Note: the PDK is modified. The flow below ran on ASAP7 with modified .lib files, in which the cells' delays, pin capacitances and power were randomly rescaled. The results are therefore not those of the original ASAP7. The other PDK files (.lef, .gds, wire RC) are unchanged.

File: config.mk
export PLATFORM = asap7
export DESIGN_NAME = cf_fft_stage_mux
export DESIGN_NICKNAME = d
export VERILOG_FILES = /design/src/rtl/cf_fft_stage_mux.sv
export SDC_FILE = /design/constraint.sdc
export NUM_CORES = 1
export LEC_CHECK = 0
export BC_NLDM_LIB_FILES = /design/modified/asap7sc7p5t_AO_RVT_FF_nldm_211120.lib /design/modified/asap7sc7p5t_INVBUF_RVT_FF_nldm_220122.lib /design/modified/asap7sc7p5t_OA_RVT_FF_nldm_211120.lib /design/modified/asap7sc7p5t_SIMPLE_RVT_FF_nldm_211120.lib /design/modified/asap7sc7p5t_SEQ_RVT_FF_nldm_220123.lib
export BUFFER_PORTS_ARGS = -buffer_cell BUFx2_ASAP7_75t_R
export CAP_MARGIN = 20
export CORE_UTILIZATION = 46
export CORNER = BC
export DETAILED_ROUTE_END_ITERATION = 10
export GPL_TIMING_DRIVEN = 0
export PLACE_DENSITY = 0.79
export SLEW_MARGIN = 25
export SYNTH_ARGS = -nofsm -noshare
export SYNTH_HDL_FRONTEND = slang
export SYNTH_SLANG_ARGS = --single-unit
File: constraint.sdc
# times in ps, capacitances in fF
create_clock -name clock_c -period 230 [get_ports clock_c]
set_clock_uncertainty 5 [all_clocks]
set_input_delay 69 -clock clock_c [delete_from_list [all_inputs] [get_ports clock_c]]
set_output_delay 69 -clock clock_c [all_outputs]
set_load 2 [all_outputs]
File: src/rtl/cf_fft_stage_mux.sv
// cf_fft_stage_mux: stage-sequenced source selector for the FFT datapath.
// Picks one of NUM_SRC channels on a fixed rotation (HOLD samples per source),
// restarted by sync_i, with an optional forced source. The chosen sample, the
// sync flag and the index actually used travel together through PIPE register
// stages so downstream logic sees an aligned triple.
module cf_fft_stage_mux #(
    parameter int WIDTH   = 8,
    parameter int NUM_SRC = 4,
    parameter int HOLD    = 2,
    parameter int PIPE    = 2,
    parameter int SEL_W   = 2
) (
    input  logic                     clock_c,
    input  logic                     reset_i,
    input  logic                     enable_i,
    input  logic                     sync_i,
    input  logic [NUM_SRC*WIDTH-1:0] data_i,
    input  logic                     force_en_i,
    input  logic [SEL_W-1:0]         force_sel_i,
    output logic [WIDTH-1:0]         data_o,
    output logic                     sync_o,
    output logic [SEL_W-1:0]         sel_o
);

    localparam int HOLD_W = (HOLD > 1) ? $clog2(HOLD) : 1;
    localparam logic [HOLD_W-1:0] HOLD_LAST = HOLD_W'(HOLD - 1);
    localparam logic [SEL_W-1:0]  SEL_LAST  = SEL_W'(NUM_SRC - 1);
    // One extra bit so NUM_SRC == 2**SEL_W still compares correctly.
    localparam logic [SEL_W:0]    NUM_SRC_X = (SEL_W + 1)'(NUM_SRC);

    // Rotation position: sample count within the current source, and source index.
    logic [HOLD_W-1:0] hold_cnt_q, hold_cnt_d;
    logic [SEL_W-1:0]  sel_cnt_q, sel_cnt_d;

    logic [HOLD_W-1:0] cur_hold;
    logic [SEL_W-1:0]  cur_sel;
    logic [SEL_W-1:0]  use_sel;
    logic [SEL_W-1:0]  eff_sel;
    logic [WIDTH-1:0]  sel_data;

    // Output pipeline; index PIPE-1 drives the ports.
    logic [WIDTH-1:0] data_q [PIPE];
    logic             sync_q [PIPE];
    logic [SEL_W-1:0] sel_q  [PIPE];

    // Sync restarts the rotation on the very sample it marks; then advance.
    always_comb begin
        cur_sel    = sync_i ? '0 : sel_cnt_q;
        cur_hold   = sync_i ? '0 : hold_cnt_q;
        hold_cnt_d = cur_hold;
        sel_cnt_d  = cur_sel;
        if (cur_hold == HOLD_LAST) begin
            hold_cnt_d = '0;
            sel_cnt_d  = (cur_sel == SEL_LAST) ? '0 : cur_sel + 1'b1;
        end else begin
            hold_cnt_d = cur_hold + 1'b1;
        end
    end

    // Override only changes which channel is taken; the rotation keeps counting
    // underneath so releasing the force lands on the natural phase.
    always_comb begin
        use_sel = force_en_i ? force_sel_i : cur_sel;
        eff_sel = ({1'b0, use_sel} >= NUM_SRC_X) ? '0 : use_sel;
    end

    // Channel multiplexer over the flattened input bus.
    always_comb begin
        sel_data = '0;
        for (int k = 0; k < NUM_SRC; k++) begin
            if (eff_sel == SEL_W'(k)) begin
                sel_data = data_i[k*WIDTH +: WIDTH];
            end
        end
    end

    // Counters and pipeline advance together only on enabled cycles; reset wins.
    always_ff @(posedge clock_c) begin
        if (reset_i) begin
            hold_cnt_q <= '0;
            sel_cnt_q  <= '0;
            for (int i = 0; i < PIPE; i++) begin
                data_q[i] <= '0;
                sync_q[i] <= 1'b0;
                sel_q[i]  <= '0;
            end
        end else if (enable_i) begin
            hold_cnt_q <= hold_cnt_d;
            sel_cnt_q  <= sel_cnt_d;
            data_q[0]  <= sel_data;
            sync_q[0]  <= sync_i;
            sel_q[0]   <= eff_sel;
            for (int i = 1; i < PIPE; i++) begin
                data_q[i] <= data_q[i-1];
                sync_q[i] <= sync_q[i-1];
                sel_q[i]  <= sel_q[i-1];
            end
        end
    end

    assign data_o = data_q[PIPE-1];
    assign sync_o = sync_q[PIPE-1];
    assign sel_o  = sel_q[PIPE-1];

endmodule

File: asap7_excerpts/config.mk
# Some lines of asap7/config.mk
# The design's config.mk overrides what is set with ?=.
export DONT_USE_CELLS          = *x1p*_ASAP7* *xp*_ASAP7*
export DONT_USE_CELLS          += SDF* ICG*
export MIN_ROUTING_LAYER       ?= M2
export MIN_CLK_ROUTING_LAYER   ?= M4
export MAX_ROUTING_LAYER       ?= M7
File: asap7_excerpts/tech.lef
# Some lines of asap7/lef/asap7_tech_1x_201209.lef
LAYER M1
  TYPE ROUTING ;
  DIRECTION VERTICAL ;
  PITCH 0.036 ;
  WIDTH 0.018 ;
END M1
LAYER M2
  TYPE ROUTING ;
  DIRECTION HORIZONTAL ;
  WIDTH 0.018 ;
  PITCH 0.045 0.036 ;
END M2
LAYER M3
  TYPE ROUTING ;
  DIRECTION VERTICAL ;
  PITCH 0.036 ;
  WIDTH 0.018 ;
END M3
LAYER M4
  TYPE ROUTING ;
  DIRECTION HORIZONTAL ;
  PITCH 0.048 ;
  WIDTH 0.024 ;
END M4
LAYER M5
  TYPE ROUTING ;
  DIRECTION VERTICAL ;
  PITCH 0.048 ;
  WIDTH 0.024 ;
END M5
LAYER M6
  TYPE ROUTING ;
  DIRECTION HORIZONTAL ;
  PITCH 0.064 ;
  WIDTH 0.032 ;
END M6
LAYER M7
  TYPE ROUTING ;
  DIRECTION VERTICAL ;
  PITCH 0.064 ;
  WIDTH 0.032 ;
  TYPE ROUTING ;
  DIRECTION VERTICAL ;
END M7
# Some lines of asap7/lef/asap7sc7p5t_28_R_1x_220121a.lef
SITE asap7sc7p5t
  CLASS CORE ;
  SIZE 0.054 BY 0.270 ;
END asap7sc7p5t
File: asap7_excerpts/setRC.tcl
# Some lines of asap7/setRC.tcl
# kohm/um and fF/um, for estimates until the routed wires are extracted.
set_layer_rc -layer M2 -resistance 4.62311E-02 -capacitance 1.84542E-01
set_layer_rc -layer M3 -resistance 3.63251E-02 -capacitance 1.53955E-01
set_layer_rc -layer M4 -resistance 2.03083E-02 -capacitance 1.89434E-01
set_layer_rc -layer M5 -resistance 1.93005E-02 -capacitance 1.71593E-01
set_layer_rc -layer M6 -resistance 1.18619E-02 -capacitance 1.76146E-01
set_layer_rc -layer M7 -resistance 1.25311E-02 -capacitance 1.47030E-01
set_wire_rc -signal -resistance 3.23151E-02 -capacitance 1.73323E-01
set_wire_rc -clock -resistance 5.13971E-02 -capacitance 1.44549E-01
File: asap7_excerpts/modified/cells.lib
/* modified .lib: these are not the original PDK's values */
/* An excerpt, not the whole library; the values are the modified ones that the flow read. It holds,
   for a selection of cell families, the type with the most instances after synthesis of run 1. Some
   cells of the worst setup path after synthesis of run 1 are included. Delay tables are given for
   some arcs of that path, cut to the rows and columns near its slews and loads. Of an arc's
   conditions, only those that set its delay on the path are kept. The other tables are samples, cut
   to their first index points. All files have the units and conditions of the first. Other cells,
   attributes and tables are omitted. */
/* /design/modified/asap7sc7p5t_AO_RVT_FF_nldm_211120.lib (modified) */
library (asap7sc7p5t_AO_RVT_FF_nldm_211120) {
  delay_model : table_lookup;
  capacitive_load_unit (1,ff);
  leakage_power_unit : "1pW";
  time_unit : "1ps";
  voltage_unit : "1V";
  nom_voltage : 0.77;
  lu_table_template (delay_template_7x7_x1) {
    variable_1 : input_net_transition;
    variable_2 : total_output_net_capacitance;
  }
  power_lut_template (power_template_7x7_x1) {
    variable_1 : input_transition_time;
    variable_2 : total_output_net_capacitance;
  }
  cell (AO21x1_ASAP7_75t_R) {
    area : 0.08748;
    leakage_power () {
      value : 69.7128;
    }
    pin (Y) {
      direction : output;
      function : "(A1 * A2) + (B)";
      internal_power () {
        related_pin : "B";
        when : "(!A1 * !A2)";
        rise_power (power_template_7x7_x1) {
          index_1 ("5, 10");
          index_2 ("0.72, 1.44");
          values ( \
            "0.149476, 0.156508", \
            "0.142298, 0.148085" \
          );
        }
      }
    }
    pin (A1) {
      direction : input;
      capacitance : 0.855611;
    }
    pin (A2) {
      direction : input;
      capacitance : 0.875159;
    }
    pin (B) {
      direction : input;
      capacitance : 0.875559;
    }
  }
  cell (AO222x2_ASAP7_75t_R) {
    area : 0.17496;
    pin (Y) {
      direction : output;
      function : "(A1 * A2) + (B1 * B2) + (C1 * C2)";
      timing () {
        related_pin : "B1";
        timing_sense : positive_unate;
        timing_type : combinational;
        when : "(A1 * !A2 * B2 * C1 * !C2)";
        cell_fall (delay_template_7x7_x1) {
          index_1 ("5, 10");
          index_2 ("1.44, 2.88");
          values ( \
            "26.5899, 29.3622", \
            "27.5395, 30.3321" \
          );
        }
      }
    }
    pin (A1) {
      direction : input;
      capacitance : 0.844572;
    }
    pin (A2) {
      direction : input;
      capacitance : 0.797467;
    }
    pin (B1) {
      direction : input;
      capacitance : 0.839279;
    }
    pin (B2) {
      direction : input;
      capacitance : 0.77523;
    }
    pin (C1) {
      direction : input;
      capacitance : 0.900261;
    }
    pin (C2) {
      direction : input;
      capacitance : 0.840907;
    }
  }
}
/* /design/modified/asap7sc7p5t_INVBUF_RVT_FF_nldm_220122.lib (modified) */
library (asap7sc7p5t_INVBUF_RVT_FF_nldm_211120) {
  lu_table_template (delay_template_7x7_x1) {
    variable_1 : input_net_transition;
    variable_2 : total_output_net_capacitance;
  }
  cell (BUFx2_ASAP7_75t_R) {
    area : 0.0729;
    leakage_power () {
      value : 88.7182;
    }
    pin (Y) {
      direction : output;
      function : "A";
    }
    pin (A) {
      direction : input;
      capacitance : 0.582812;
    }
  }
  cell (BUFx6f_ASAP7_75t_R) {
    area : 0.1458;
    pin (Y) {
      direction : output;
      function : "A";
      timing () {
        related_pin : "A";
        timing_sense : positive_unate;
        timing_type : combinational;
        cell_fall (delay_template_7x7_x1) {
          index_1 ("5, 10, 20");
          index_2 ("5.76, 11.52");
          values ( \
            "12.0966, 14.5907", \
            "13.6355, 16.148", \
            "16.4571, 18.9235" \
          );
        }
      }
    }
    pin (A) {
      direction : input;
      capacitance : 1.34649;
    }
  }
  cell (INVx1_ASAP7_75t_R) {
    area : 0.04374;
    leakage_power () {
      value : 33.2685;
    }
    pin (Y) {
      direction : output;
      function : "!A";
      timing () {
        related_pin : "A";
        timing_sense : negative_unate;
        timing_type : combinational;
        cell_rise (delay_template_7x7_x1) {
          index_1 ("5, 10");
          index_2 ("0.72, 1.44");
          values ( \
            "5.66287, 7.81609", \
            "7.27438, 9.64965" \
          );
        }
      }
    }
    pin (A) {
      direction : input;
      capacitance : 0.888831;
    }
  }
}
/* /design/modified/asap7sc7p5t_OA_RVT_FF_nldm_211120.lib (modified) */
library (asap7sc7p5t_OA_RVT_FF_nldm_211120) {
  lu_table_template (delay_template_7x7_x1) {
    variable_1 : input_net_transition;
    variable_2 : total_output_net_capacitance;
  }
  power_lut_template (power_template_7x7_x1) {
    variable_1 : input_transition_time;
    variable_2 : total_output_net_capacitance;
  }
  cell (OA211x2_ASAP7_75t_R) {
    area : 0.11664;
    leakage_power () {
      value : 169.2;
    }
    pin (Y) {
      direction : output;
      function : "(A1 * B * C) + (A2 * B * C)";
      timing () {
        related_pin : "A1";
        timing_sense : positive_unate;
        timing_type : combinational;
        cell_rise (delay_template_7x7_x1) {
          index_1 ("5, 10");
          index_2 ("1.44, 2.88, 5.76");
          values ( \
            "23.4244, 26.9146, 32.6792", \
            "25.1422, 28.5167, 34.3089" \
          );
        }
      }
      internal_power () {
        related_pin : "C";
        when : "(!A1 * A2 * B)";
        rise_power (power_template_7x7_x1) {
          index_1 ("5, 10");
          index_2 ("1.44, 2.88");
          values ( \
            "0.24429, 0.250676", \
            "0.242024, 0.248194" \
          );
        }
      }
    }
    pin (A1) {
      direction : input;
      capacitance : 0.795514;
    }
    pin (A2) {
      direction : input;
      capacitance : 0.838516;
    }
    pin (B) {
      direction : input;
      capacitance : 0.642415;
    }
    pin (C) {
      direction : input;
      capacitance : 0.657474;
    }
  }
}
/* /design/modified/asap7sc7p5t_SIMPLE_RVT_FF_nldm_211120.lib (modified) */
library (asap7sc7p5t_SIMPLE_RVT_FF_nldm_250407) {
  lu_table_template (delay_template_7x7) {
    variable_1 : input_net_transition;
    variable_2 : total_output_net_capacitance;
  }
  cell (AND3x1_ASAP7_75t_R) {
    area : 0.08748;
    cell_leakage_power : 54.1651;
    leakage_power () {
      value : 54.1651;
    }
    pin (Y) {
      direction : output;
      function : "(A * B * C)";
      timing () {
        related_pin : "B";
        timing_sense : positive_unate;
        timing_type : combinational;
        cell_fall (delay_template_7x7) {
          index_1 ("5, 10");
          index_2 ("0.72, 1.44");
          values ( \
            "12.4722, 14.684", \
            "14.3689, 16.5859" \
          );
        }
      }
    }
    pin (A) {
      direction : input;
      capacitance : 0.666388;
    }
    pin (B) {
      direction : input;
      capacitance : 0.624696;
    }
    pin (C) {
      direction : input;
      capacitance : 0.658325;
    }
  }
  cell (NAND2x1_ASAP7_75t_R) {
    area : 0.08748;
    cell_leakage_power : 79.5949;
    leakage_power () {
      value : 79.5949;
    }
    pin (Y) {
      direction : output;
      function : "(!A) + (!B)";
      timing () {
        related_pin : "A";
        timing_sense : negative_unate;
        timing_type : combinational;
        cell_rise (delay_template_7x7) {
          index_1 ("5, 10");
          index_2 ("0.72, 1.44");
          values ( \
            "5.81621, 7.3179", \
            "7.04549, 8.55615" \
          );
        }
      }
    }
    pin (A) {
      direction : input;
      capacitance : 1.34872;
    }
    pin (B) {
      direction : input;
      capacitance : 1.35069;
    }
  }
  cell (NOR2x1_ASAP7_75t_R) {
    area : 0.08748;
    cell_leakage_power : 64.2221;
    leakage_power () {
      value : 64.2221;
    }
    pin (Y) {
      direction : output;
      function : "(!A * !B)";
      timing () {
        related_pin : "A";
        timing_sense : negative_unate;
        timing_type : combinational;
        cell_rise (delay_template_7x7) {
          index_1 ("5, 10");
          index_2 ("0.72, 1.44");
          values ( \
            "6.58985, 8.42458", \
            "7.77353, 9.66682" \
          );
        }
      }
    }
    pin (A) {
      direction : input;
      capacitance : 1.31822;
    }
    pin (B) {
      direction : input;
      capacitance : 1.33607;
    }
  }
  cell (OR3x2_ASAP7_75t_R) {
    area : 0.10206;
    pin (Y) {
      direction : output;
      function : "(A) + (B) + (C)";
      timing () {
        related_pin : "B";
        timing_sense : positive_unate;
        timing_type : combinational;
        cell_fall (delay_template_7x7) {
          index_1 ("5, 10, 20");
          index_2 ("2.88, 5.76, 11.52");
          values ( \
            "20.9248, 24.6037, 30.7879", \
            "21.7505, 25.4335, 31.6202", \
            "23.4952, 27.1803, 33.3672" \
          );
        }
      }
    }
    pin (A) {
      direction : input;
      capacitance : 0.916399;
    }
    pin (B) {
      direction : input;
      capacitance : 0.858388;
    }
    pin (C) {
      direction : input;
      capacitance : 0.900771;
    }
  }
  cell (OR3x4_ASAP7_75t_R) {
    area : 0.13122;
    cell_leakage_power : 264.706;
    leakage_power () {
      value : 264.706;
    }
    pin (Y) {
      direction : output;
      function : "(A) + (B) + (C)";
    }
    pin (A) {
      direction : input;
      capacitance : 0.916226;
    }
    pin (B) {
      direction : input;
      capacitance : 0.858634;
    }
    pin (C) {
      direction : input;
      capacitance : 0.899184;
    }
  }
}
/* /design/modified/asap7sc7p5t_SEQ_RVT_FF_nldm_220123.lib (modified) */
library (asap7sc7p5t_SEQ_RVT_FF_nldm_220123) {
  lu_table_template (delay_template_7x7) {
    variable_1 : input_net_transition;
    variable_2 : total_output_net_capacitance;
  }
  power_lut_template (passive_power_template_7x1) {
    variable_1 : input_transition_time;
  }
  cell (DFFHQNx1_ASAP7_75t_R) {
    area : 0.2916;
    leakage_power () {
      value : 197.414;
    }
    pin (QN) {
      direction : output;
      function : "IQN";
      timing () {
        related_pin : "CLK";
        timing_sense : non_unate;
        timing_type : rising_edge;
        cell_rise (delay_template_7x7) {
          index_1 ("5, 10, 20");
          index_2 ("0.72, 1.44");
          values ( \
            "28.6917, 31.5233", \
            "30.0286, 32.8264", \
            "32.2079, 35.0412" \
          );
        }
      }
    }
    pin (CLK) {
      direction : input;
      capacitance : 0.652512;
      internal_power () {
        when : "(!D * !QN)";
        fall_power (passive_power_template_7x1) {
          index_1 ("5, 10");
          values ( \
            "1.27009, 1.25984" \
          );
        }
      }
    }
    pin (D) {
      direction : input;
      capacitance : 0.776687;
    }
    ff (IQN,IQNN) {
      clocked_on : "CLK";
      next_state : "!D";
    }
  }
}
# results with the modified .lib
Word level (Yosys, flattened, before mapping)
Memories as Yosys holds them, arrays and structs flattened.
Index checks and enable logic that the tools add are counted.

storage, ports and cells
  register bits = 3
  bits in writable memories = 22
  input port bits = 39
  memories kept = 3

memory list
  name    depth  bits a word  read ports  clocked after memory_dff  wr ports  line  RTL
  data_q  2      8            2           0                         2         42    logic [WIDTH-1:0] data_q [PIPE];
  sel_q   2      2            2           0                         2         44    logic [SEL_W-1:0] sel_q [PIPE];
  sync_q  2      1            2           0                         2         43    logic sync_q [PIPE];

cells by class
  add/sub/neg operators = 2
  equality and inequality tests = 4
  muxes and demuxes = 21
  bitwise gates (word level) = 6
  reductions and logical operators = 1

operator list
  operator             number
  $mux 8               6
  $mux 2               6
  $mux 1               9
  $eq 2x2->1 const B   3
  $or 1x1->1           6
  $add 2x1->2 const B  1
  $eq 2x1->1 const B   1
  $logic_not 2->1      1
  $add 1x1->1 const B  1

Longest topological paths before layout
Gate-level depths: netlist of run 1.

  depth after elaboration = 8
  mapped depth = 6
  mapped depth without buffers = 4

Least setup slack after synthesis of run 1
OpenSTA, ideal clock, no wires.

  kind = input port to flip-flop
  start = input port sync_i
  end = memory data_q[0][6]
  setup time = 8.2 ps
  arrival = 177.5 ps
  data required time = 216.8 ps
  slack = 39.3 ps
  stages on the path = 6
  cells stage by stage = BUFx6f -> OR3x2 -> BUFx6f -> AND3x1 -> AO21x1 -> AO222x2

RTL lines
  item             line  RTL
  start, declared  16    input logic sync_i,
  end, declared    42

Use of the excerpt's cells after synthesis of run 1
cells by type
  library cell     number  area of all instances (µm²)
  DFFHQNx1         25      7.290
  AO21x1           19      1.662
  AND3x1           17      1.487
  OA211x2          16      1.866
  NAND2x1          15      1.312
  INVx1            15      0.656
  BUFx2            13      0.948
  AO222x2          8       1.400
  NOR2x1           8       0.700
  BUFx6f           4       0.583
  OR3x4            1       0.131
  OR3x2            1       0.102
  other types (9)  12      1.458
  all cells        154     19.596

Worst setup path after synthesis of run 1, arc by arc
OpenSTA, ideal clock, no wires.

start of the path
  kind = input port to flip-flop
  arrival at the input port = 69.0 ps

arc by arc
  library cell  pins   edge in and out  slew at the input (ps)  load (fF)  arc delay (ps)  arrival at the output (ps)
  BUFx6f        A->Y   fall->fall       0.0                     6.00       10.7            79.7
  OR3x2         B->Y   fall->fall       7.7                     7.57       27.0            106.7
  BUFx6f        A->Y   fall->fall       19.9                    6.13       16.6            123.2
  AND3x1        B->Y   fall->fall       8.1                     0.88       14.1            137.4
  AO21x1        B->Y   fall->fall       7.9                     0.84       14.4            151.8
  AO222x2       B1->Y  fall->fall       7.2                     0.77       25.7            177.5

end of the path
  arrival = 177.5 ps
  data required time = 216.8 ps
  slack = 39.3 ps

# results with the modified .lib
==> results of run 1 <==
==> state kept, by name, indices dropped and copies added (netlist names) <==
| register | count |
|---|---|
| sel_q | 4 |
| data_q | 16 |
| hold_cnt_q | 1 |
| sync_q | 2 |
| sel_cnt_q | 2 |
==> power by group through the flow <==
stage / logic (mW) / clock network (mW) / registers, mW
detailed placement: 0.102 / 0 / 0.327
CTS: 0.102 / 0.0815 / 0.316
global placement: 0.101 / 0 / 0.326
floorplan: 0.0780 / 0 / 0.326
finish: 0.101 / 0.0823 / 0.316
global route: 0.106 / 0.0856 / 0.317
==> routing by layer <==
layer / up-vias / global-route usage (%) / routed length (um)
M1: 631 / - / -
M2: 681 / 12.4 / 127
M3: 75 / 12.4 / 147
M4: 11 / 3.96 / 50
M5: 0 / 2.36 / 15
M6: 0 / 0 / 0
M7: - / 0 / 0
==> worst max path at each step <==
stage                           start            to  slack [ps]
after CTS                 sel_q[0][2]      sel_o[0]          49
after global placement     force_en_i  data_q[0][6]          30
after global routing      sel_q[0][2]      sel_o[0]          46
after detailed placement   force_en_i  data_q[0][6]          28
final                     sel_q[0][2]      sel_o[0]          50
after floorplan                sync_i  data_q[0][6]          39
==> cells in the final DEF, fill, tap and decap left out, drive strengths merged <==
| cell | n |
|---|---|
| OA211 | 16 |
| INV | 16 |
| AOI21 | 1 |
| AND3 | 17 |
| NOR3 | 2 |
| DFFHQN | 25 |
| AO222 | 8 |
| AOI211 | 1 |
| AO21 | 19 |
| BUF | 72 |
| OR3 | 3 |
| NOR2 | 8 |
| NAND2 | 16 |
==> critical path, cell delays in order, from the launching register on <==
cell and delay [ps]:
DFFHQNx1 35, INVx1 10, BUFx2 13, BUFx2 13
==> cell families (layout without fill, tap and decap cells) <==
kind of cell	count (synthesis)	in the layout	synth area share, %
and+or+nand+nor	46	46	21.9
buffers and inverters	38	88	14.3
AOI/OAI and AO/OA	45	45	26.6
DFF	25	25	37.2
==> through the flow <==
stage / setup WS, ps / total power, mW / area [um2] / utilization [%] / hold WS (ps)
after floorplan: 39.3 / 0.404 / 19.6 / - / 35.5
after global placement: 29.8 / 0.427 / 24.3 / 60.4 / 37.1
after detailed placement: 28.3 / 0.429 / 24.3 / 60.4 / 39.1
after CTS: 49.3 / 0.500 / 24.6 / 61.1 / 35.5
after global routing: 46.3 / 0.508 / 24.6 / 61.1 / 34.9
final: 49.5 / 0.500 / 24.6 / 61.1 / 34.8
==> layout make-up <==
cell class | instances | area (um2) | share of cell area (%)
clock buffers | 4 | 0.306 | 1.24
repair buffers | 46 | 3.35 | 13.6
inverters | 16 | 0.714 | 2.90
plain buffers | 22 | 2.08 | 8.48
multi-input cells | 91 | 9.51 | 38.6
well taps | 46 | 1.34 | 5.45
flip-flops and latches | 25 | 7.29 | 29.6
==> cells in the mapped netlist, drive strengths merged <==
| cell type | count |
|---|---|
| AOI211 | 1 |
| OA211 | 16 |
| NAND2 | 16 |
| NOR2 | 8 |
| AND3 | 17 |
| AOI21 | 1 |
| DFFHQN | 25 |
| NOR3 | 2 |
| AO222 | 8 |
| OR3 | 3 |
| AO21 | 19 |
| BUF | 22 |
| INV | 16 |
==> summary.md, run 1 <==
| Metric | Value |
|---|---|
| Share of total power in the clock network | roughly 17% |
| Relative max-transition margin | ~84% |
| Final Hold Fails | 0 |
| Unrepaired setup endpoints after global routing | false |
| Worst EP required | 156 ps |
| Drt initial violations | 13 |
| Setup crit start kind | flip-flop |
| Floorplan row count | 23 |
| Warnings, synthesis | 1 |
| Clock latency of the later-clocked register in the worst-skew pair | 35 ps |
| Net count, final | 244 |
| Syn Std Cell Area | 19.6 um2 |
| Start point of the worst min-delay path | reset_i |
| Gate count after technology mapping | 154 |
| Post-CTS Resized | 0 |
| Hold/Removal Path Class | in -> reg |
| Area added between synthesis and finish | 25.5% |
| Fraction of the yosys area taken by sequential cells | a little under two fifths |
| DR vias | 1398 |
| Flop2flop setup slack | 70 ps |
| Power density relative to cell area | a little over 20000 nW/um2 |
| Via count of the first global-routing pass | approximately 1500 |
| Worst Max-Slew Pin Slew | about 51 ps |
| Largest fanout of any net on the critical path | 2 |
| Height of the die | 8.53 um |
| Fraction of final layout cells sized beyond drive strength 1 | 49.0% |
| Worst Setup End Kind | primary output |
| Switching Power | 0.111 mW |
| Share of total power consumed by net switching | 22.2% |
| Total leakage power | 16.8 nW |
| Peak supply drop | approximately 5500 uV |
| Number of buffers inserted for hold repair after clock tree synthesis | 0 |
| Cell taking the most area after synthesis | DFFHQNx1 |
| Number of buffers added on ports | 46 |
| Hold path endpoint | sel_cnt_q[1] |
| Routed vias/inst | ~5.6 |
| HPWL after detailed placement | 303 um |
| Crit share post-route | 78.5% |
| Setup Fix Bufs, Post-CTS | 0 |
| Cell chosen for the clock root | BUFx2 |
| Residual DRC | 0 |
| TNS Setup | 0 ps |
| Antenna cell count | 0 |
| Max Fclk | roughly 5500 MHz |
| I/O pin count | 50 |
| Number of max-slew violations in the final report | 0 |
| Reg2reg path depth | 5 |
| Number of distinct library cells after synthesis | 21 |
| H-Tree Depth | 1 |
| TritonCTS clock tree | built |
| Horizontal die dimension | 8.53 um |
| Logic pwr share | 20.3% |
| Clock-pin transition on the worst setup and hold timing paths | between 30 and 40 ps |
| Number of buffers on the longest clock path | 2 |
| Initial core utilization | 48.7% |
| Total Wirelength | 341 um |
| Portion of synthesized cell area occupied by the leading cell type | 37.2% |
| Final estimated routing congestion in global placement | between 0.5 and 0.6 |
| Largest net degree at the start of global routing | 14 |
| Syn Area/Cell | around 0.13 um2 |
| Critical path type | reg -> out |
| Area of the core region | 40.2 um2 |
| CTS sink count | 25 |
| Int Power | 0.389 mW |
| Total routing usage reported by global routing | 6.34% |
| Placed Instances | 246 |
| Number of iterations in the first detailed-routing pass | 2 |
| RR Startpoint | sel_cnt_q[0] |
| Global-route wire length before repair | between 500 and 600 um |
| Count of endpoints failing setup in the final report | 0 |
| Status | finished clean |
| Syn_nets | 193 |
| Sequential cell fraction of total power | 63.2% |
| Clock period minus worst slack | 180 ps |
| Die Area | 72.7 um2 |
| Total of flip-flops plus latches after synthesis | 25 |
| Number of violations of the max-capacitance limit | 0 |
| Routed length per instance | 1.36 um |
| Remaining antenna violation count | 0 |
| Reg-to-reg critical path endpoint | data_q[0][5] |
| Post-route non-filler standard cell count | 250 |
| Count of fill cells added during filler insertion | roughly 210 |
| Signal arrival time at the worst endpoint | around 110 ps |
| Main area contributors after synthesis | DFFHQNx1 (37%), OA211x2 (9.5%), AO21x1 (8.5%) |
| Hold-critical path depth | 2 |
| CTS buffer count | 3 |
| Remaining Overflow, GRT | 0 |
Note: power is estimated with default switching activity, not from simulation.
==> inputs of run 2 (changes only) <==
clock period = 170 ps   (was 230 ps; I/O delays follow)
# results with the modified .lib
==> run 2 against run 1 <==
- clock power up 32%
- critical path depth is the same
- sequential share of layout area shrank 0.14 points
- critical path type unchanged
- largest power group unchanged
==> summary.md, run 2 (synthesized netlist as in run 1, its figures left out) <==
| Metric | Value |
|---|---|
| Routed vias/inst | 5.73 (was 5.59) |
| Worst Max-Slew Pin Slew | 52.1 ps (was 51.1 ps) |
| Number of buffers added on ports | 46 (unchanged) |
| DR vias | 1432 (was 1398) |
| CTS sink count | 25 (unchanged) |
| Signal arrival time at the worst endpoint | 106 ps (about the same) |
| Setup crit start kind | flip-flop (unchanged) |
| Unrepaired setup endpoints after global routing | false (unchanged) |
| Final estimated routing congestion in global placement | 0.497 (was 0.506) |
| HPWL after detailed placement | 307 um (was 303 um) |
| H-Tree Depth | 1 (unchanged) |
| Max Fclk | 6180 MHz |
| Total routing usage reported by global routing | 6.33% (was 6.34%) |
| Total Wirelength | 350 um (was 341 um) |
| Clock-pin transition on the worst setup and hold timing paths | 33 ps (about the same) |
| Number of violations of the max-capacitance limit | 0 (unchanged) |
| Horizontal die dimension | 8.53 um (unchanged) |
| Power density relative to cell area | 27300 nW/um2 (was 20300 nW/um2) |
| Most frequent standard cell in the layout excluding fill and tap cells | BUFx2 (unchanged) |
| Floorplan row count | 23 (unchanged) |
| Net count, final | 244 (unchanged) |
| Cell chosen for the clock root | BUFx2 (unchanged) |
| Remaining antenna violation count | 0 (unchanged) |
| Largest fanout of any net on the critical path | 2 (unchanged) |
| Number of max-slew violations in the final report | 0 (unchanged) |
| Max reg flops | 16 (unchanged) |
| Largest net degree at the start of global routing | 14 (unchanged) |
| Via count of the first global-routing pass | 1424 (was 1480) |
| Pre-CTS WS | -14.3 ps (was 28.3 ps) |
| Worst EP required | 114 ps (was 156 ps) |
| Crit share post-route | between 90 and 100% |
| Cell at the slowest stage of the critical path | DFFHQNx1 (unchanged) |
| Routed length per instance | 1.40 um (was 1.36 um) |
| Most frequent cells in the layout | BUFx2 (62), DFFHQNx1 (25), AO21x1 (19) (unchanged) |
| Residual DRC | 0 (unchanged) |
| Cell family with most CP delay | buffers and inverters (unchanged) |
| Buf+Inv Stages, Crit Path | 3 (unchanged) |
| CTS buffer count | 3 (unchanged) |
| Placed instance area | 24.4 um2 (was 24.3 um2) |
| Critical path, cell by cell | INVx1 > BUFx2 > BUFx2 (unchanged) |
| Total leakage power | 16.9 nW (was 16.8 nW) |
| Peak supply drop | 7790 uV (was 5480 uV) |
| Area of the core region | 40.2 um2 (unchanged) |
| Global-route wire length before repair | 593 um (was 598 um) |
| Registers with the most flip-flops | data_q x16, sel_q x4 (unchanged) |
| Finished layout cell area | 24.7 um2 (was 24.6 um2) |
| Hold/Removal Path Class | in -> reg (unchanged) |
| Number of buffers inserted for hold repair after clock tree synthesis | 0 (unchanged) |
| Antenna cell count | 0 (unchanged) |
| Crit path largest cell delay | 35 ps (about the same) |
| Number of iterations in the first detailed-routing pass | 2 (unchanged) |
| Initial core utilization | 48.7% (unchanged) |
| Clock period minus worst slack | 162 ps |
| Largest register by flop count | data_q (unchanged) |
| Die Area | 72.7 um2 (unchanged) |
| Count of endpoints failing setup in the final report | 0 (unchanged) |
| Fraction of final layout cells sized beyond drive strength 1 | 49.0% (unchanged) |
| Height of the die | 8.53 um (unchanged) |
| I/O pin count | 50 (unchanged) |
| Worst Setup End Kind | primary output (unchanged) |
| Setup Fix Bufs, Post-CTS | 0 (unchanged) |
| Remaining Overflow, GRT | 0 (unchanged) |
| Critical path type | reg -> out (unchanged) |
| Cell type with the highest occurrence count on the critical path | BUFx2 (unchanged) |
| Number of buffers on the longest clock path | 2 (unchanged) |
| Clock latency of the later-clocked register in the worst-skew pair | 35 ps (about the same) |
| Status | finished clean (unchanged) |
| Post-CTS Resized | 0 (unchanged) |
| Relative max-transition margin | 83.7% (was 84.0%) |
| TritonCTS clock tree | built (unchanged) |
| Area added between synthesis and finish | 26.1% (was 25.5%) |
| Final Hold Fails | 0 (unchanged) |
| Drt initial violations | 39 (was 13) |
| Setup slack of the critical path after layout | 8.12 ps (was 49.5 ps) |
| Minimum hold slack | 17.0 ps (was 34.8 ps) |
run 2: cell count changes in the layout (fill, tap and decap cells not counted):
| cell | previous run | this run |
|---|---|---|
| BUFx6f | 4 | 3 |
| BUFx12f | 0 | 1 |
run 2: cell type report:
| class | count | area (um2) |
|---|---|---|
| multi-input cells | 91 | 9.51 |
| repair buffers | 46 | 3.35 |
| plain buffers | 22 | 2.20 |
| clock buffers | 4 | 0.306 |
| flip-flops and latches | 25 | 7.29 |
| fillers | 224 | 15.5 |
| well taps | 46 | 1.34 |
| inverters | 16 | 0.714 |
run 2: power by group:
part           internal (mW)  leakage (nW)  switching (mW)
sequential             0.416          5.30          0.0112
clock                 0.0340         0.200          0.0754
combinational         0.0769          11.4          0.0613
total                  0.527          16.9           0.148
run 2: routing by layer:
layer	GRT usage, %	wire (um)
M4	3.07	42
M5	2.67	19
M7	0	0
M3	12.2	158
M2	13.1	130
M6	0	0
run 2: worst paths after layout:
path                              startpoint           end  slack (ps)  depth (start not counted)
worst max-delay path             sel_q[0][2]      sel_o[0]           8                          3
worst min-delay path                 reset_i  sel_cnt_q[1]          17                          2
worst max register to register  sel_cnt_q[0]  data_q[0][7]          10                          5
worst min register to register  sel_cnt_q[0]  sel_cnt_q[0]          40                          1
run 2: metrics by stage:
| step | power, mW | std cells | setup TNS [ps] | util, % |
|---|---|---|---|---|
| 6_report | 0.675 | 250 | 0 | 61.4 |
| 5_1_grt | 0.687 | 250 | 0 | 61.4 |
| 3_5_place_dp | 0.581 | 246 | -114 | 60.7 |
| 2_1_floorplan | 0.548 | 154 | -8.48 | - |
| 3_3_place_gp | 0.579 | 246 | -100 | 60.7 |
| 4_1_cts | 0.677 | 250 | 0 | 61.4 |
run 2: worst register-to-register path: stages (launching register included):
cell      delay [ps]
DFFHQNx1          45
OR3x2             31
NAND2x2           17
BUFx4f            21
AO21x1            15
AO222x2           17
==> inputs of run 3 (changes only) <==
clock period = 159 ps   (was 170 ps; I/O delays follow)
# results with the modified .lib
==> run 3 against run 2 <==
- via count up 3.6%
- critical path depth stayed put
- final cell count up 1.2%
- largest power group unchanged
==> summary.md, run 3 (synthesized netlist as in run 1, its figures left out) <==
| Metric | Value |
|---|---|
| Status | finished clean (unchanged) |
| I/O pin count | 50 (unchanged) |
| Area of the core region | 40.2 um2 (unchanged) |
| Most frequent standard cell in the layout excluding fill and tap cells | BUFx2 (unchanged) |
| HPWL after detailed placement | 291 um (was 307 um) |
| Total routing usage reported by global routing | 6.12% (was 6.33%) |
| Start point of the worst min-delay path | reset_i (unchanged) |
| FF+latch area | 7.29 um2 (unchanged) |
| Routed vias/inst | 5.87 (was 5.73) |
| H-Tree Depth | 1 (unchanged) |
| Reg-to-reg critical path endpoint | data_q[0][4] (was data_q[0][7]) |
| Total Wirelength | 349 um (was 350 um) |
| Count of fill cells added during filler insertion | 239 (was 224) |
| Cell chosen for the clock root | BUFx2 (unchanged) |
| Clock latency of the later-clocked register in the worst-skew pair | 34 ps (was 35 ps) |
| Hold path endpoint | sel_cnt_q[1] (unchanged) |
| Final Hold Fails | 0 (unchanged) |
| Setup crit start kind | flip-flop (unchanged) |
| Max reg flops | 16 (unchanged) |
| Relative max-transition margin | 84.1% (was 83.7%) |
| TritonCTS clock tree | built (unchanged) |
| DR vias | 1484 (was 1432) |
| Flop2flop setup slack | 7 ps (was 10 ps) |
| Horizontal die dimension | 8.53 um (unchanged) |
| Total leakage power | 17.7 nW (was 16.9 nW) |
| Height of the die | 8.53 um (unchanged) |
| Floorplan row count | 23 (unchanged) |
| Worst Max-Slew Pin Slew | 50.9 ps (was 52.1 ps) |
| Global-route wire length before repair | 561 um (was 593 um) |
| Fraction of final layout cells sized beyond drive strength 1 | 49.8% (was 49.0%) |
| M4 WL post-DR | 51 um (was 42 um) |
| Worst Setup End Kind | primary output (unchanged) |
| Largest register by flop count | data_q (unchanged) |
| Clock-pin transition on the worst setup and hold timing paths | 31 ps (was 33 ps) |
| Total routed wire length on the M2 layer | 131 um (was 130 um) |
| Largest net degree at the start of global routing | 14 (unchanged) |
| Number of violations of the max-capacitance limit | 0 (unchanged) |
| Remaining Overflow, GRT | 0 (unchanged) |
| Crit share post-route | between 90 and 100% |
| Signal arrival time at the worst endpoint | 102 ps (was 106 ps) |
| Worst EP required | 106 ps (was 114 ps) |
| Max Fclk | 6450 MHz |
| Routed length per instance | 1.38 um (was 1.40 um) |
| Residual DRC | 0 (unchanged) |
| Reg2reg path depth | 5 (unchanged) |
| CTS sink count | 25 (unchanged) |
| Via count of the first global-routing pass | 1384 (was 1424) |
| Hold-critical path depth | 2 (unchanged) |
| Clock period minus worst slack | around 160 ps |
| Antenna cell count | 0 (unchanged) |
| Area added between synthesis and finish | 28.7% (was 26.1%) |
| Number of buffers added on ports | 46 (unchanged) |
| Number of buffers on the longest clock path | 2 (unchanged) |
| TNS Setup | 0 ps (unchanged) |
| Die Area | 72.7 um2 (unchanged) |
| Pwr Total | 0.728 mW (was 0.675 mW) |
| Net count, final | 247 (was 244) |
| Registers with the most flip-flops | data_q x16, sel_q x4 (unchanged) |
| Number of buffers inserted for hold repair after clock tree synthesis | 0 (unchanged) |
| Number of iterations in the first detailed-routing pass | 3 (was 2) |
| Remaining antenna violation count | 0 (unchanged) |
| Multi-input gate area | 9.51 um2 (unchanged) |
| Peak supply drop | 7930 uV (was 7790 uV) |
| Largest fanout of any net on the critical path | 2 (unchanged) |
| Top Layer Used | M5 (unchanged) |
| RR Startpoint | sel_cnt_q[0] (unchanged) |
| Routed M3 length | 149 um (was 158 um) |
| Initial core utilization | 48.7% (unchanged) |
| Power density relative to cell area | 28800 nW/um2 (was 27300 nW/um2) |
| Final estimated routing congestion in global placement | 0.512 (was 0.497) |
| Drt initial violations | 19 (was 39) |
| Most frequent cells in the layout | BUFx2 (46), DFFHQNx1 (25), BUFx3 (23) (was BUFx2 (62), DFFHQNx1 (25), AO21x1 (19)) |
| Hold/Removal Path Class | in -> reg (unchanged) |
| Count of endpoints failing setup in the final report | 0 (unchanged) |
| CTS buffer count | 3 (unchanged) |
| Critical path type | reg -> out (unchanged) |
| Number of max-slew violations in the final report | 0 (unchanged) |
-- run 3: cell types whose count changed in the layout (fill, tap and decap cells not counted), sizes merged --
cell,previous run,this run
BUF,72,75
-- run 3: critical path, stage by stage, from the launching register on --
cell and delay [ps]:
DFFHQNx1 35, INVx1 9, BUFx2 13, BUFx3 12
-- run 3: area by class of cell --
class | count | share of cell area, %
repair buffers | 57 | 17.6
plain buffers | 14 | 6.42
well taps | 46 | 5.32
clock buffers | 4 | 1.21
multi-input cells | 91 | 37.7
inverters | 16 | 2.89
flip-flops and latches | 25 | 28.9
-- run 3: metrics by stage --
stage          hold WS (ps)  area [um2]  utilization, %  setup slack, ps  std cells
4_1_cts                14.0        24.8            61.7            0.406        251
3_5_place_dp           37.0        24.4            60.7            -21.5        246
6_report               14.5        25.2            62.7             3.90        253
5_1_grt                13.8        25.2            62.7          -0.0978        253
2_1_floorplan          35.5        19.7               -            -9.01        154
3_3_place_gp           37.1        24.4            60.7            -19.5        246
-- run 3: worst max-delay path by stage --
| stage | from | endpoint |
|---|---|---|
| after floorplan | sync_i | data_q[0][6] |
| after detailed placement | force_en_i | data_q[0][7] |
| after global placement | force_en_i | data_q[0][7] |
| after global routing | data_q[0][12] | data_o[4] |
| after CTS | data_q[0][14] | data_o[6] |
| final | data_q[0][13] | data_o[5] |
-- run 3: per-layer routing --
metal	global-route usage, %	vias up
M2	13.1	740
M7	0	-
M3	10.4	95
M6	0	0
M4	3.66	12
M5	3.22	0
M1	-	637
-- run 3: where the power goes --
group	internal [mW]	switching (mW)	leakage, nW
Sequential	0.445	0.0116	5.30
Clock	0.0363	0.0803	0.200
Combinational	0.0875	0.0670	12.2
Total	0.569	0.159	17.7
-- run 3: what timing repair did --
| item | 4_1_cts | 5_1_grt |
|---|---|---|
| setup buffers | 1 | 10 |
| resized for setup | 0 | 8 |
| setup endpoints to repair | 1 | 18 |
